$ cat src/rtl/sub_seq_pkg.sv
// sub_seq_pkg: shared state encoding and nibble constants for the serial subtractor controller
package sub_seq_pkg;

    typedef enum logic [1:0] {IDLE, SUB, NEG, DONE} state_t;

    localparam int NIBBLE_W    = 4;
    localparam int MAX_NIBBLES = 4;

endpackage

$ cat src/rtl/sub_seq_ctrl.sv
// sub_seq_ctrl: nibble-serial A-B through an external 4-bit subtractor; SUB_SIGNMAG_EN adds a sign/magnitude pass
module sub_seq_ctrl
    import sub_seq_pkg::*;
#(
    parameter int NIBBLES = 2
) (
    input  logic                          CLOCK_50,
    input  logic                          RESET_N,
    input  logic                          req,
    input  logic [NIBBLE_W*NIBBLES-1:0]   op_a,
    input  logic [NIBBLE_W*NIBBLES-1:0]   op_b,
    output logic                          busy,
    output logic                          done,
    output logic [NIBBLE_W*NIBBLES-1:0]   result,
    output logic                          neg,
    output logic [NIBBLE_W-1:0]           sub_x,
    output logic [NIBBLE_W-1:0]           sub_y,
    output logic                          sub_bin,
    input  logic [NIBBLE_W-1:0]           sub_diff,
    input  logic                          sub_bout
);

    localparam logic [1:0] K_LAST = 2'(NIBBLES - 1);

    typedef logic [NIBBLE_W-1:0] nib_t;

    state_t state;
    logic [1:0] k;
    logic brw;
    logic sign;
    nib_t a   [MAX_NIBBLES];
    nib_t b   [MAX_NIBBLES];
    nib_t acc [MAX_NIBBLES];
    logic [NIBBLE_W*NIBBLES-1:0] acc_flat;

    // reassemble the nibble accumulator into the result word
    always_comb begin
        acc_flat = '0;
        for (int i = 0; i < NIBBLES; i++)
            acc_flat[i*NIBBLE_W +: NIBBLE_W] = acc[i];
    end

    // subtractor operands: minuend/subtrahend in SUB, 0-acc in NEG, idle zeros otherwise
    always_comb begin
        sub_x   = (state == SUB) ? a[k] : '0;
        sub_y   = (state == SUB) ? b[k] : (state == NEG) ? acc[k] : '0;
        sub_bin = (state == SUB || state == NEG) && brw;
    end

    // sequencer: one nibble per clock, borrow carried in brw, outputs registered
    always_ff @(posedge CLOCK_50 or negedge RESET_N) begin
        if (!RESET_N) begin
            state  <= IDLE;
            k      <= '0;
            brw    <= 1'b0;
            sign   <= 1'b0;
            busy   <= 1'b0;
            done   <= 1'b0;
            result <= '0;
            neg    <= 1'b0;
            a      <= '{default: '0};
            b      <= '{default: '0};
            acc    <= '{default: '0};
        end else begin
            done <= 1'b0;
            case (state)
                IDLE: if (req) begin
                    for (int i = 0; i < NIBBLES; i++) begin
                        a[i] <= op_a[i*NIBBLE_W +: NIBBLE_W];
                        b[i] <= op_b[i*NIBBLE_W +: NIBBLE_W];
                    end
                    k     <= '0;
                    brw   <= 1'b0;
                    sign  <= 1'b0;
                    busy  <= 1'b1;
                    state <= SUB;
                end
                SUB: begin
                    acc[k] <= sub_diff;
                    brw    <= sub_bout;
                    k      <= k + 2'd1;
                    if (k == K_LAST) begin
                        sign <= sub_bout;
                        k    <= '0;
                        brw  <= 1'b0;
`ifdef SUB_SIGNMAG_EN
                        busy  <= sub_bout;
                        state <= sub_bout ? NEG : DONE;
`else
                        busy  <= 1'b0;
                        state <= DONE;
`endif
                    end
                end
`ifdef SUB_SIGNMAG_EN
                NEG: begin
                    acc[k] <= sub_diff;
                    brw    <= sub_bout;
                    k      <= k + 2'd1;
                    if (k == K_LAST) begin
                        k     <= '0;
                        brw   <= 1'b0;
                        busy  <= 1'b0;
                        state <= DONE;
                    end
                end
`endif
                DONE: begin
                    result <= acc_flat;
                    neg    <= sign;
                    done   <= 1'b1;
                    state  <= IDLE;
                end
                default: state <= IDLE;
            endcase
        end
    end

endmodule

$ cat config.mk
export PLATFORM = asap7
export DESIGN_NAME = sub_seq_ctrl
export DESIGN_NICKNAME = d
export VERILOG_FILES = /design/src/rtl/sub_seq_pkg.sv /design/src/rtl/sub_seq_ctrl.sv
export SDC_FILE = /design/constraint.sdc
export NUM_CORES = 1
export LEC_CHECK = 0
export ABC_CLOCK_PERIOD_IN_PS = 770
export BUFFER_PORTS_ARGS = -buffer_cell BUFx2_ASAP7_75t_R
export CORE_ASPECT_RATIO = 0.8
export CORE_MARGIN = 1
export CORE_UTILIZATION = 60
export CORNER = WC
export CTS_CLUSTER_SIZE = 24
export DETAILED_ROUTE_END_ITERATION = 8
export PLACE_DENSITY = 0.85
export REMOVE_ABC_BUFFERS = 1
export SLEW_MARGIN = 20
export SYNTH_ARGS = -nofsm -noshare
export SYNTH_HDL_FRONTEND = slang
export SYNTH_SLANG_ARGS = --single-unit
$ cat constraint.sdc
# times in ps, capacitances in fF
create_clock -name CLOCK_50 -period 770 [get_ports CLOCK_50]
set_input_delay 115.5 -clock CLOCK_50 [delete_from_list [all_inputs] [get_ports CLOCK_50]]
set_output_delay 115.5 -clock CLOCK_50 [all_outputs]
set_load 10 [all_outputs]
==> results of run 1 <==
==> power by group through the flow <==
| stage | sequential [µW] | combinational, µW | clock [µW] |
|---|---|---|---|
| after global routing | 118 | 192 | 34.5 |
| after floorplan | 118 | 153 | 0 |
| after global placement | 118 | 183 | 0 |
| after CTS | 117 | 185 | 33.0 |
| after detailed placement | 118 | 184 | 0 |
| final | 117 | 185 | 32.9 |
==> through the flow <==
step / total power [µW] / cells / setup WS, ps / util (%)
after detailed placement: 303 / 349 / 191 / 72.6
after CTS: 335 / 357 / 82.3 / 74.1
after global routing: 344 / 357 / 57.8 / 74.1
after floorplan: 271 / 254 / 198 / -
final: 334 / 357 / 80.9 / 74.1
after global placement: 301 / 349 / 204 / 72.6
==> cell type report <==
class	count	area share, %
Tap cell	48	3.44
Inverter	23	2.65
Clock buffer	8	2.08
Sequential cell	49	45.6
Tie cell	49	5.27
Timing Repair Buffer	47	8.42
Multi-Input combinational cell	133	32.5
==> cells in the mapped netlist, types with 2 or more instances <==
cell,instances,area [µm²]
BUFx3,6,0.525
BUFx12f,2,0.525
OR3x2,3,0.306
AOI211x1,4,0.700
OA211x2,5,0.583
OA21x2,19,1.94
NOR2x1,20,1.75
NAND2x1,22,1.92
AO21x1,26,2.27
NOR2x2,2,0.292
INVx1,21,0.919
AND2x2,10,0.875
AND3x1,2,0.175
OAI22x1,8,1.17
OR3x1,4,0.350
DFFASRHQNx1,49,18.6
BUFx4f,2,0.233
BUFx2,5,0.365
==> sequential cells by signal, summed over array words and instances, names as in the netlist <==
| signal | cells |
|---|---|
| acc | 16 |
| a | 8 |
| b | 8 |
| result | 8 |
| k | 2 |
| state | 2 |
| brw | 1 |
| busy | 1 |
| done | 1 |
| neg | 1 |
| sign | 1 |
==> how the worst min path moves through the flow <==
stage | startpoint | to | slack, ps | depth (start not counted)
floorplan | RESET_N | a[10] | 87 | 0
global placement | acc[8] | result[4] | 102 | 2
detailed placement | acc[1] | acc[1] | 102 | 2
CTS | RESET_N | b[11] | 40 | 1
global route | RESET_N | b[11] | 36 | 1
finish | RESET_N | a[11] | 39 | 1
==> kinds of logic (layout without fill, tap and decap cells) <==
kind of cell	count (synthesis)	count (layout)	share of synthesized area [%]
AOI/OAI and AO/OA	65	65	20.3
buffers and inverters	39	78	8.27
DFF	49	49	53.5
other	1	49	0.126
and+or+nand+nor	68	68	17.8
==> per-layer routing <==
metal	routed length, µm	vias up	GRT usage [%]
M1	-	847	-
M2	215	1251	18.4
M3	272	138	15.6
M4	59	36	2.82
M5	24	0	2.59
M6	0	0	0
M7	0	-	0
==> worst reg2reg max path, stage delays in order (launching register included) <==
cell	delay [ps]
DFFASRHQNx1	158
AND3x1	115
BUFx2	120
NOR2x1	44
AO21x1	41
==> cell usage in the layout (no fill, tap or decap), drive strengths merged <==
cell type  Yosys  routed
BUF           16      55
DFFASRHQN     49      49
TIEHI          1      49
AO21          26      26
INV           23      23
NAND2         22      22
NOR2          22      22
OA21          19      19
AND2          10      10
OAI22          8       8
OR3            7       7
OA211          5       5
AOI211         4       4
AND3           3       3
OR4            2       2
OR2            1       1
OAI21          1       1
AOI21          1       1
AOI22          1       1
AND4           1       1
==> results.toml, run 1 <==
[final_layout]
n_antenna_cell = 0
regArea_um2 = 18.6
nets = 332
design_area_um2 = 40.7
drive_gt1_share_pct = 32.4
multi_input_area_um2 = 13.2
area_delta_synth_final_pct = 17.2
n_fill_cell = 290

[clock_tree]
cts_tree = "built"
clk_pin_slew_worst_paths_ps = 69
htreeDepth = 2
cts_setup_buffers = 0
clkSinkCount = 49
cts_buffers = 5
cts-root-buf = "BUFx2"
clock_path_buffers = 2
cts_resized = 0
cts_hold_buf = 0
clock_latency_ps = 84

[drt]
routedWlPerCell_um = 1.61
drc_errors = 0
vias = 2272
drt_iter0_markers = 65
wirelength_um = 573
drt.antenna.violating_nets = 0
avgViaCountPerCell = 6.36
dr.pass1.iters = 4

[die]
die_y_um = 8.81
core_um2 = 54.9
io_pins = 44
dieArea_um2 = 92.5
start_util_pct = 63.2
core.rowCount = 24
chipWidth_um = 10.5

[power_and_ir_drop]
netSwitchingFraction_pct = 46.5
clkPwrFrac_pct = 9.8
power.share.combinational_pct = 55.3
vdd_ir_drop_max_uv = 1960
p_int_uw = 178
power_leakage_uw = 0.351
seqPwrFrac_pct = 34.9
p_per_area_nw_per_um2 = 8210
switching_power_uw = 155

[setup_path]
cp_max_fo = 16
slowest_delay_ps = 124
crit_path_end = "sub_y[2]"
path_delay_family = "simple AND/OR/NAND/NOR gates"
cp-start-kind = "register"
r2r-end = "b[13]"
critPathBufInv = 2
critPathRequiredTime_ps = 655
crit_chain = "BUFx2 -> NAND2x1 -> OR3x1 -> OAI22x1 -> OR3x2 -> BUFx2"
setup.worst_path.end_class = "output pin"
path_class = "register to output pin"
cpMostUsedCell = "BUFx2"
r2r_start = "state[1]"
critPathArrivalTime_ps = 574
worst_r2r_path_depth = 4
crit_cells = 6
critPathSlowestCell = "DFFASRHQNx1"
timing.critical_path.from = "k[0]"
reg2reg_slack_ps = 295

[sta]
worst_slew_pin_slew_ps = 186
hold_viol = 0
clock-skew-final_ps = 10.9
hold_ws_ps = 39.5
layout_min_cycle_time_ps = 689
relSlewSlack_pct = 41.9
fmax_mhz = 1450
rsz0062_at_grt = "no"
timing.final.setup_violations = 0
tns_ps = 0
finalCritPeriodShare_pct = 89.5
slew_violations = 0

[grt]
grt_util_all_layers_pct = 8.02
grt_first_pass_wirelength_um = 965
grt_max_degree = 29
grt_pass1_vias = 2125
grt.overflow.total = 0

[synthesis]
synthCells = 222
synth-seq-cells = 49
synth_flop_cell = "DFFASRHQNx1"
async_reset_ff_share_pct = 100
netlist_area_um2 = 34.7
syn_avg_cell_area_um2 = 0.156
ys_warn_count = 1
seq_area_frac_synth_pct = 53.5
yosys.cell_types.count = 30

[placed_design]
io_buffers = 43
placed_area_um2 = 39.9
dpl.hpwl_um = 431
gp_congestion = 0.553

[outcome]
status = "completed"

[flow_run]
maxCapViolCount = 0

[min_path]
hold_class = "input pin to asynchronous set/reset pin"
Power figures use the tool's default switching activity.
==> inputs of run 2 (changes only) <==
--- a/config.mk
+++ b/config.mk
@@ -5,16 +5,17 @@
 export SDC_FILE = /design/constraint.sdc
 export NUM_CORES = 1
 export LEC_CHECK = 0
-export ABC_CLOCK_PERIOD_IN_PS = 770
+export ABC_CLOCK_PERIOD_IN_PS = 745
 export BUFFER_PORTS_ARGS = -buffer_cell BUFx2_ASAP7_75t_R
 export CORE_ASPECT_RATIO = 0.8
 export CORE_MARGIN = 1
-export CORE_UTILIZATION = 60
+export CORE_UTILIZATION = 57
 export CORNER = WC
 export CTS_CLUSTER_SIZE = 24
 export DETAILED_ROUTE_END_ITERATION = 8
-export PLACE_DENSITY = 0.85
+export PLACE_DENSITY = 0.82
 export REMOVE_ABC_BUFFERS = 1
+export SETUP_SLACK_MARGIN = 15.0
 export SLEW_MARGIN = 20
 export SYNTH_ARGS = -nofsm -noshare
 export SYNTH_HDL_FRONTEND = slang
==> constraint.sdc (replaced) <==
# times in ps, capacitances in fF
create_clock -name CLOCK_50 -period 745 [get_ports CLOCK_50]
set_input_delay 111.75 -clock CLOCK_50 [delete_from_list [all_inputs] [get_ports CLOCK_50]]
set_output_delay 111.75 -clock CLOCK_50 [all_outputs]
set_load 10 [all_outputs]
==> results.toml, run 2 (synthesis results as in run 1) <==
[outcome]
status = "completed"

[setup_path]
critPathArrivalTime_ps = 564
path_class = "register to output pin"
critPathRequiredTime_ps = 633
cp-start-kind = "register"
critPathSlowestCell = "DFFASRHQNx1"
slowest_delay_ps = 159
cp_max_fo = 12
crit_chain = "INVx5 -> OR4x1 -> BUFx2 -> OAI22x1 -> BUFx2"
path_delay_family = "buffers and inverters"
setup.worst_path.end_class = "output pin"
cpMostUsedCell = "BUFx2"
critPathBufInv = 3

[grt]
grt_first_pass_wirelength_um = 966
grt_max_degree = 33
grt_pass1_vias = 2169
grt_util_all_layers_pct = 7.90
grt.overflow.total = 0

[drt]
drt_iter0_markers = 37
routedWlPerCell_um = 1.58
drc_errors = 0
vias = 2258
drt.antenna.violating_nets = 0
dr.pass1.iters = 2
wirelength_um = 568
avgViaCountPerCell = 6.29

[power_and_ir_drop]
clkPwrFrac_pct = 9.7
power_leakage_uw = 0.351
seqPwrFrac_pct = 35.1
netSwitchingFraction_pct = 46.6
p_int_uw = 183
switching_power_uw = 160
vdd_ir_drop_max_uv = 1910
power.share.combinational_pct = 55.2
report.power.total_uw = 344
p_per_area_nw_per_um2 = 8440

[final_layout]
fin_cells = 359
area_delta_synth_final_pct = 17.4
regMostFlops = "acc"
final_cell_mix = "52 x BUFx2, 49 x DFFASRHQNx1, 49 x TIEHIx1, 26 x AO21x1, 22 x NAND2x1"
n_antenna_cell = 0
drive_gt1_share_pct = 32.4
nets = 332
largest_reg_flops = 16
n_fill_cell = 310
design_area_um2 = 40.8
final_common_cell = "BUFx2"

[die]
io_pins = 44
core_um2 = 58.7
die_y_um = 8.98
core.rowCount = 25
start_util_pct = 59.2
dieArea_um2 = 96.3
chipWidth_um = 10.7

[clock_tree]
clock_latency_ps = 85
cts_resized = 0
cts_buffers = 5
clock_path_buffers = 2
cts_hold_buf = 0
cts_setup_buffers = 0
clk_pin_slew_worst_paths_ps = 68
cts-root-buf = "BUFx2"
clkSinkCount = 49
htreeDepth = 2
cts_tree = "built"

[sta]
slew_violations = 0
relSlewSlack_pct = 33.6
timing.final.setup_violations = 0
clock-skew-final_ps = 8.98
tns_ps = 0
layout_min_cycle_time_ps = 676
worst_slew_pin_slew_ps = 212
rsz0062_at_grt = "no"
fmax_mhz = 1480
hold_viol = 0
finalCritPeriodShare_pct = 90.7

[placed_design]
gp_congestion = 0.520
dp_cells = 351
io_buffers = 43
placed_area_um2 = 39.9
dpl.hpwl_um = 427

[flow_run]
maxCapViolCount = 0

[min_path]
hold_class = "input pin to register"
run 2: power groups by stage:
stage / Sequential (µW) / Combinational (µW) / Clock (µW)
finish: 121 / 190 / 33.5
global route: 123 / 198 / 35.4
CTS: 121 / 191 / 34.0
detailed placement: 123 / 190 / 0
global placement: 122 / 189 / 0
floorplan: 122 / 158 / 0
run 2: routing by layer:
| metal | vias to the layer above | wire, µm | global-route usage (%) |
|---|---|---|---|
| M7 | - | 0 | 0 |
| M6 | 0 | 0 | 0 |
| M5 | 0 | 29 | 3.09 |
| M4 | 32 | 58 | 2.58 |
| M3 | 146 | 261 | 14.8 |
| M2 | 1233 | 218 | 18.5 |
| M1 | 847 | - | - |
run 2: final cells by class:
type                       instances  area [µm²]  share of cell area, %
clock buffer                       7       0.744                   1.82
tie                               49        2.14                   5.26
tap                               50        1.46                   3.58
multi-input combinational        133        13.2                   32.5
timing repair buffer              47        3.43                   8.40
sequential                        49        18.6                   45.6
inverter                          23        1.08                   2.65
clock inverter                     1       0.102                  0.250
run 2: final timing paths:
kind / start / slack (ps) / cells after the start / to
worst max-delay path: state[1] / 69 / 5 / sub_x[3]
worst min-delay path: op_b[7] / 43 / 2 / b[11]
worst max register to register: state[1] / 276 / 3 / a[8]
worst min register to register: acc[9] / 97 / 2 / result[5]
max in group asynchronous: RESET_N / 524 / 2 / done
min in group asynchronous: RESET_N / 52 / 1 / a[13]
run 2: stage by stage:
step	setup WS, ps	hold slack (ps)	util, %
after CTS	67.1	41.4	69.5
after detailed placement	174	102	68.0
after floorplan	177	83.5	-
after global routing	51.2	36.3	69.5
final	69.0	42.8	69.5
after global placement	182	102	68.0
==> inputs of run 3 (changes only) <==
--- a/config.mk
+++ b/config.mk
@@ -5,7 +5,7 @@
 export SDC_FILE = /design/constraint.sdc
 export NUM_CORES = 1
 export LEC_CHECK = 0
-export ABC_CLOCK_PERIOD_IN_PS = 745
+export ABC_CLOCK_PERIOD_IN_PS = 740
 export BUFFER_PORTS_ARGS = -buffer_cell BUFx2_ASAP7_75t_R
 export CORE_ASPECT_RATIO = 0.8
 export CORE_MARGIN = 1
==> constraint.sdc (replaced) <==
# times in ps, capacitances in fF
create_clock -name CLOCK_50 -period 740 [get_ports CLOCK_50]
set_input_delay 111 -clock CLOCK_50 [delete_from_list [all_inputs] [get_ports CLOCK_50]]
set_output_delay 111 -clock CLOCK_50 [all_outputs]
set_load 10 [all_outputs]
==> results.toml, run 3 (synthesis results as in run 1) <==
[outcome]
status = "completed"

[sta]
slew_violations = 0
fmax_mhz = 1490
worst_slew_pin_slew_ps = 212
finalCritPeriodShare_pct = 90.9
clock-skew-final_ps = 9.70
hold_viol = 0
timing.final.setup_violations = 0
layout_min_cycle_time_ps = 673
relSlewSlack_pct = 33.9
hold_ws_ps = 42.5
tns_ps = 0
rsz0062_at_grt = "no"

[power_and_ir_drop]
netSwitchingFraction_pct = 47.1
p_int_uw = 180
power_leakage_uw = 0.346
clkPwrFrac_pct = 8.3
vdd_ir_drop_max_uv = 1790
power.share.combinational_pct = 56.1
switching_power_uw = 161
p_per_area_nw_per_um2 = 8410
seqPwrFrac_pct = 35.7

[grt]
grt_pass1_vias = 2214
grt_util_all_layers_pct = 7.95
grt_max_degree = 33
grt_first_pass_wirelength_um = 966
grt.overflow.total = 0

[drt]
wirelength_um = 568
drt_iter0_markers = 32
avgViaCountPerCell = 6.17
drc_errors = 0
dr.pass1.iters = 3
drt.antenna.violating_nets = 0
routedWlPerCell_um = 1.59
vias = 2208

[placed_design]
io_buffers = 43
placed_area_um2 = 39.9
gp_congestion = 0.520
dpl.hpwl_um = 427

[die]
core_um2 = 58.7
die_y_um = 8.98
dieArea_um2 = 96.3
start_util_pct = 59.2
io_pins = 44
chipWidth_um = 10.7
core.rowCount = 25

[final_layout]
drive_gt1_share_pct = 32.1
regMostFlops = "acc"
largest_reg_flops = 16
n_antenna_cell = 0
area_delta_synth_final_pct = 16.7
design_area_um2 = 40.5
nets = 332
n_fill_cell = 327
final_common_cell = "BUFx2"
final_cell_mix = "52 x BUFx2, 49 x DFFASRHQNx1, 49 x TIEHIx1, 26 x AO21x1, 22 x NAND2x1"

[clock_tree]
clock_path_buffers = 2
cts_tree = "built"
cts_resized = 0
htreeDepth = 2
clock_latency_ps = 84
clk_pin_slew_worst_paths_ps = 66
cts_setup_buffers = 0
cts_hold_buf = 0
cts_buffers = 5
cts-root-buf = "BUFx2"
clkSinkCount = 49

[setup_path]
critPathRequiredTime_ps = 629
slowest_delay_ps = 158
setup.worst_path.end_class = "output pin"
path_class = "register to output pin"
critPathSlowestCell = "DFFASRHQNx1"
cpMostUsedCell = "BUFx2"
cp-start-kind = "register"
crit_chain = "INVx5 -> OR4x1 -> BUFx2 -> OAI22x1 -> BUFx2"
critPathArrivalTime_ps = 562
cp_max_fo = 12

[min_path]
hold_class = "input pin to register"

[flow_run]
maxCapViolCount = 0
-- run 3: stage by stage --
step / power (µW) / worst slack (ps) / utilization, % / std cells
after floorplan: 282 / 172 / - / 254
after global placement: 313 / 178 / 68.0 / 351
after detailed placement: 315 / 171 / 68.0 / 351
after CTS: 343 / 66.5 / 69.1 / 358
after global routing: 353 / 50.7 / 69.1 / 358
final: 341 / 67.4 / 69.1 / 358
-- run 3: layout make-up --
class	instances	area (µm²)	area share, %
tie	49	2.14	5.29
clock buffer	6	0.539	1.33
tap	50	1.46	3.60
inverter	23	1.08	2.66
sequential	49	18.6	45.8
multi-input combinational	133	13.2	32.7
clock inverter	1	0.0875	0.216
timing repair buffer	47	3.43	8.45
-- run 3: routing by layer --
layer,track usage (%),vias to the layer above,routed length [µm]
M1,-,846,-
M2,18.3,1213,217
M3,15.1,117,267
M4,2.45,32,52
M5,3.32,0,30
M6,0,0,0
M7,0,-,0
-- run 3: power by group through the flow --
stage / logic (µW) / clock network, µW / registers, µW
finish: 191 / 28.2 / 122
global route: 200 / 30.0 / 123
CTS: 192 / 28.6 / 122
detailed placement: 192 / 0 / 123
global placement: 190 / 0 / 123
floorplan: 159 / 0 / 123
-- run 3: worst paths after layout --
check / startpoint / end / slack, ps / cells past startpoint
setup / recovery: state[1] / sub_x[3] / 67 / 5
hold / removal: op_b[2] / b[14] / 43 / 2
setup reg to reg: state[1] / a[9] / 274 / 3
hold reg to reg: acc[9] / result[5] / 98 / 2
max in group asynchronous: RESET_N / done / 517 / 2
min in group asynchronous: RESET_N / a[13] / 53 / 1
-- run 3: critical path: cells and delay by family (launching register included) --
family	cells	cell delay [ps]
flip-flops	1	158
buffers and inverters	3	168
AO/OA/AOI/OAI	1	25
AND/OR/NAND/NOR	1	122
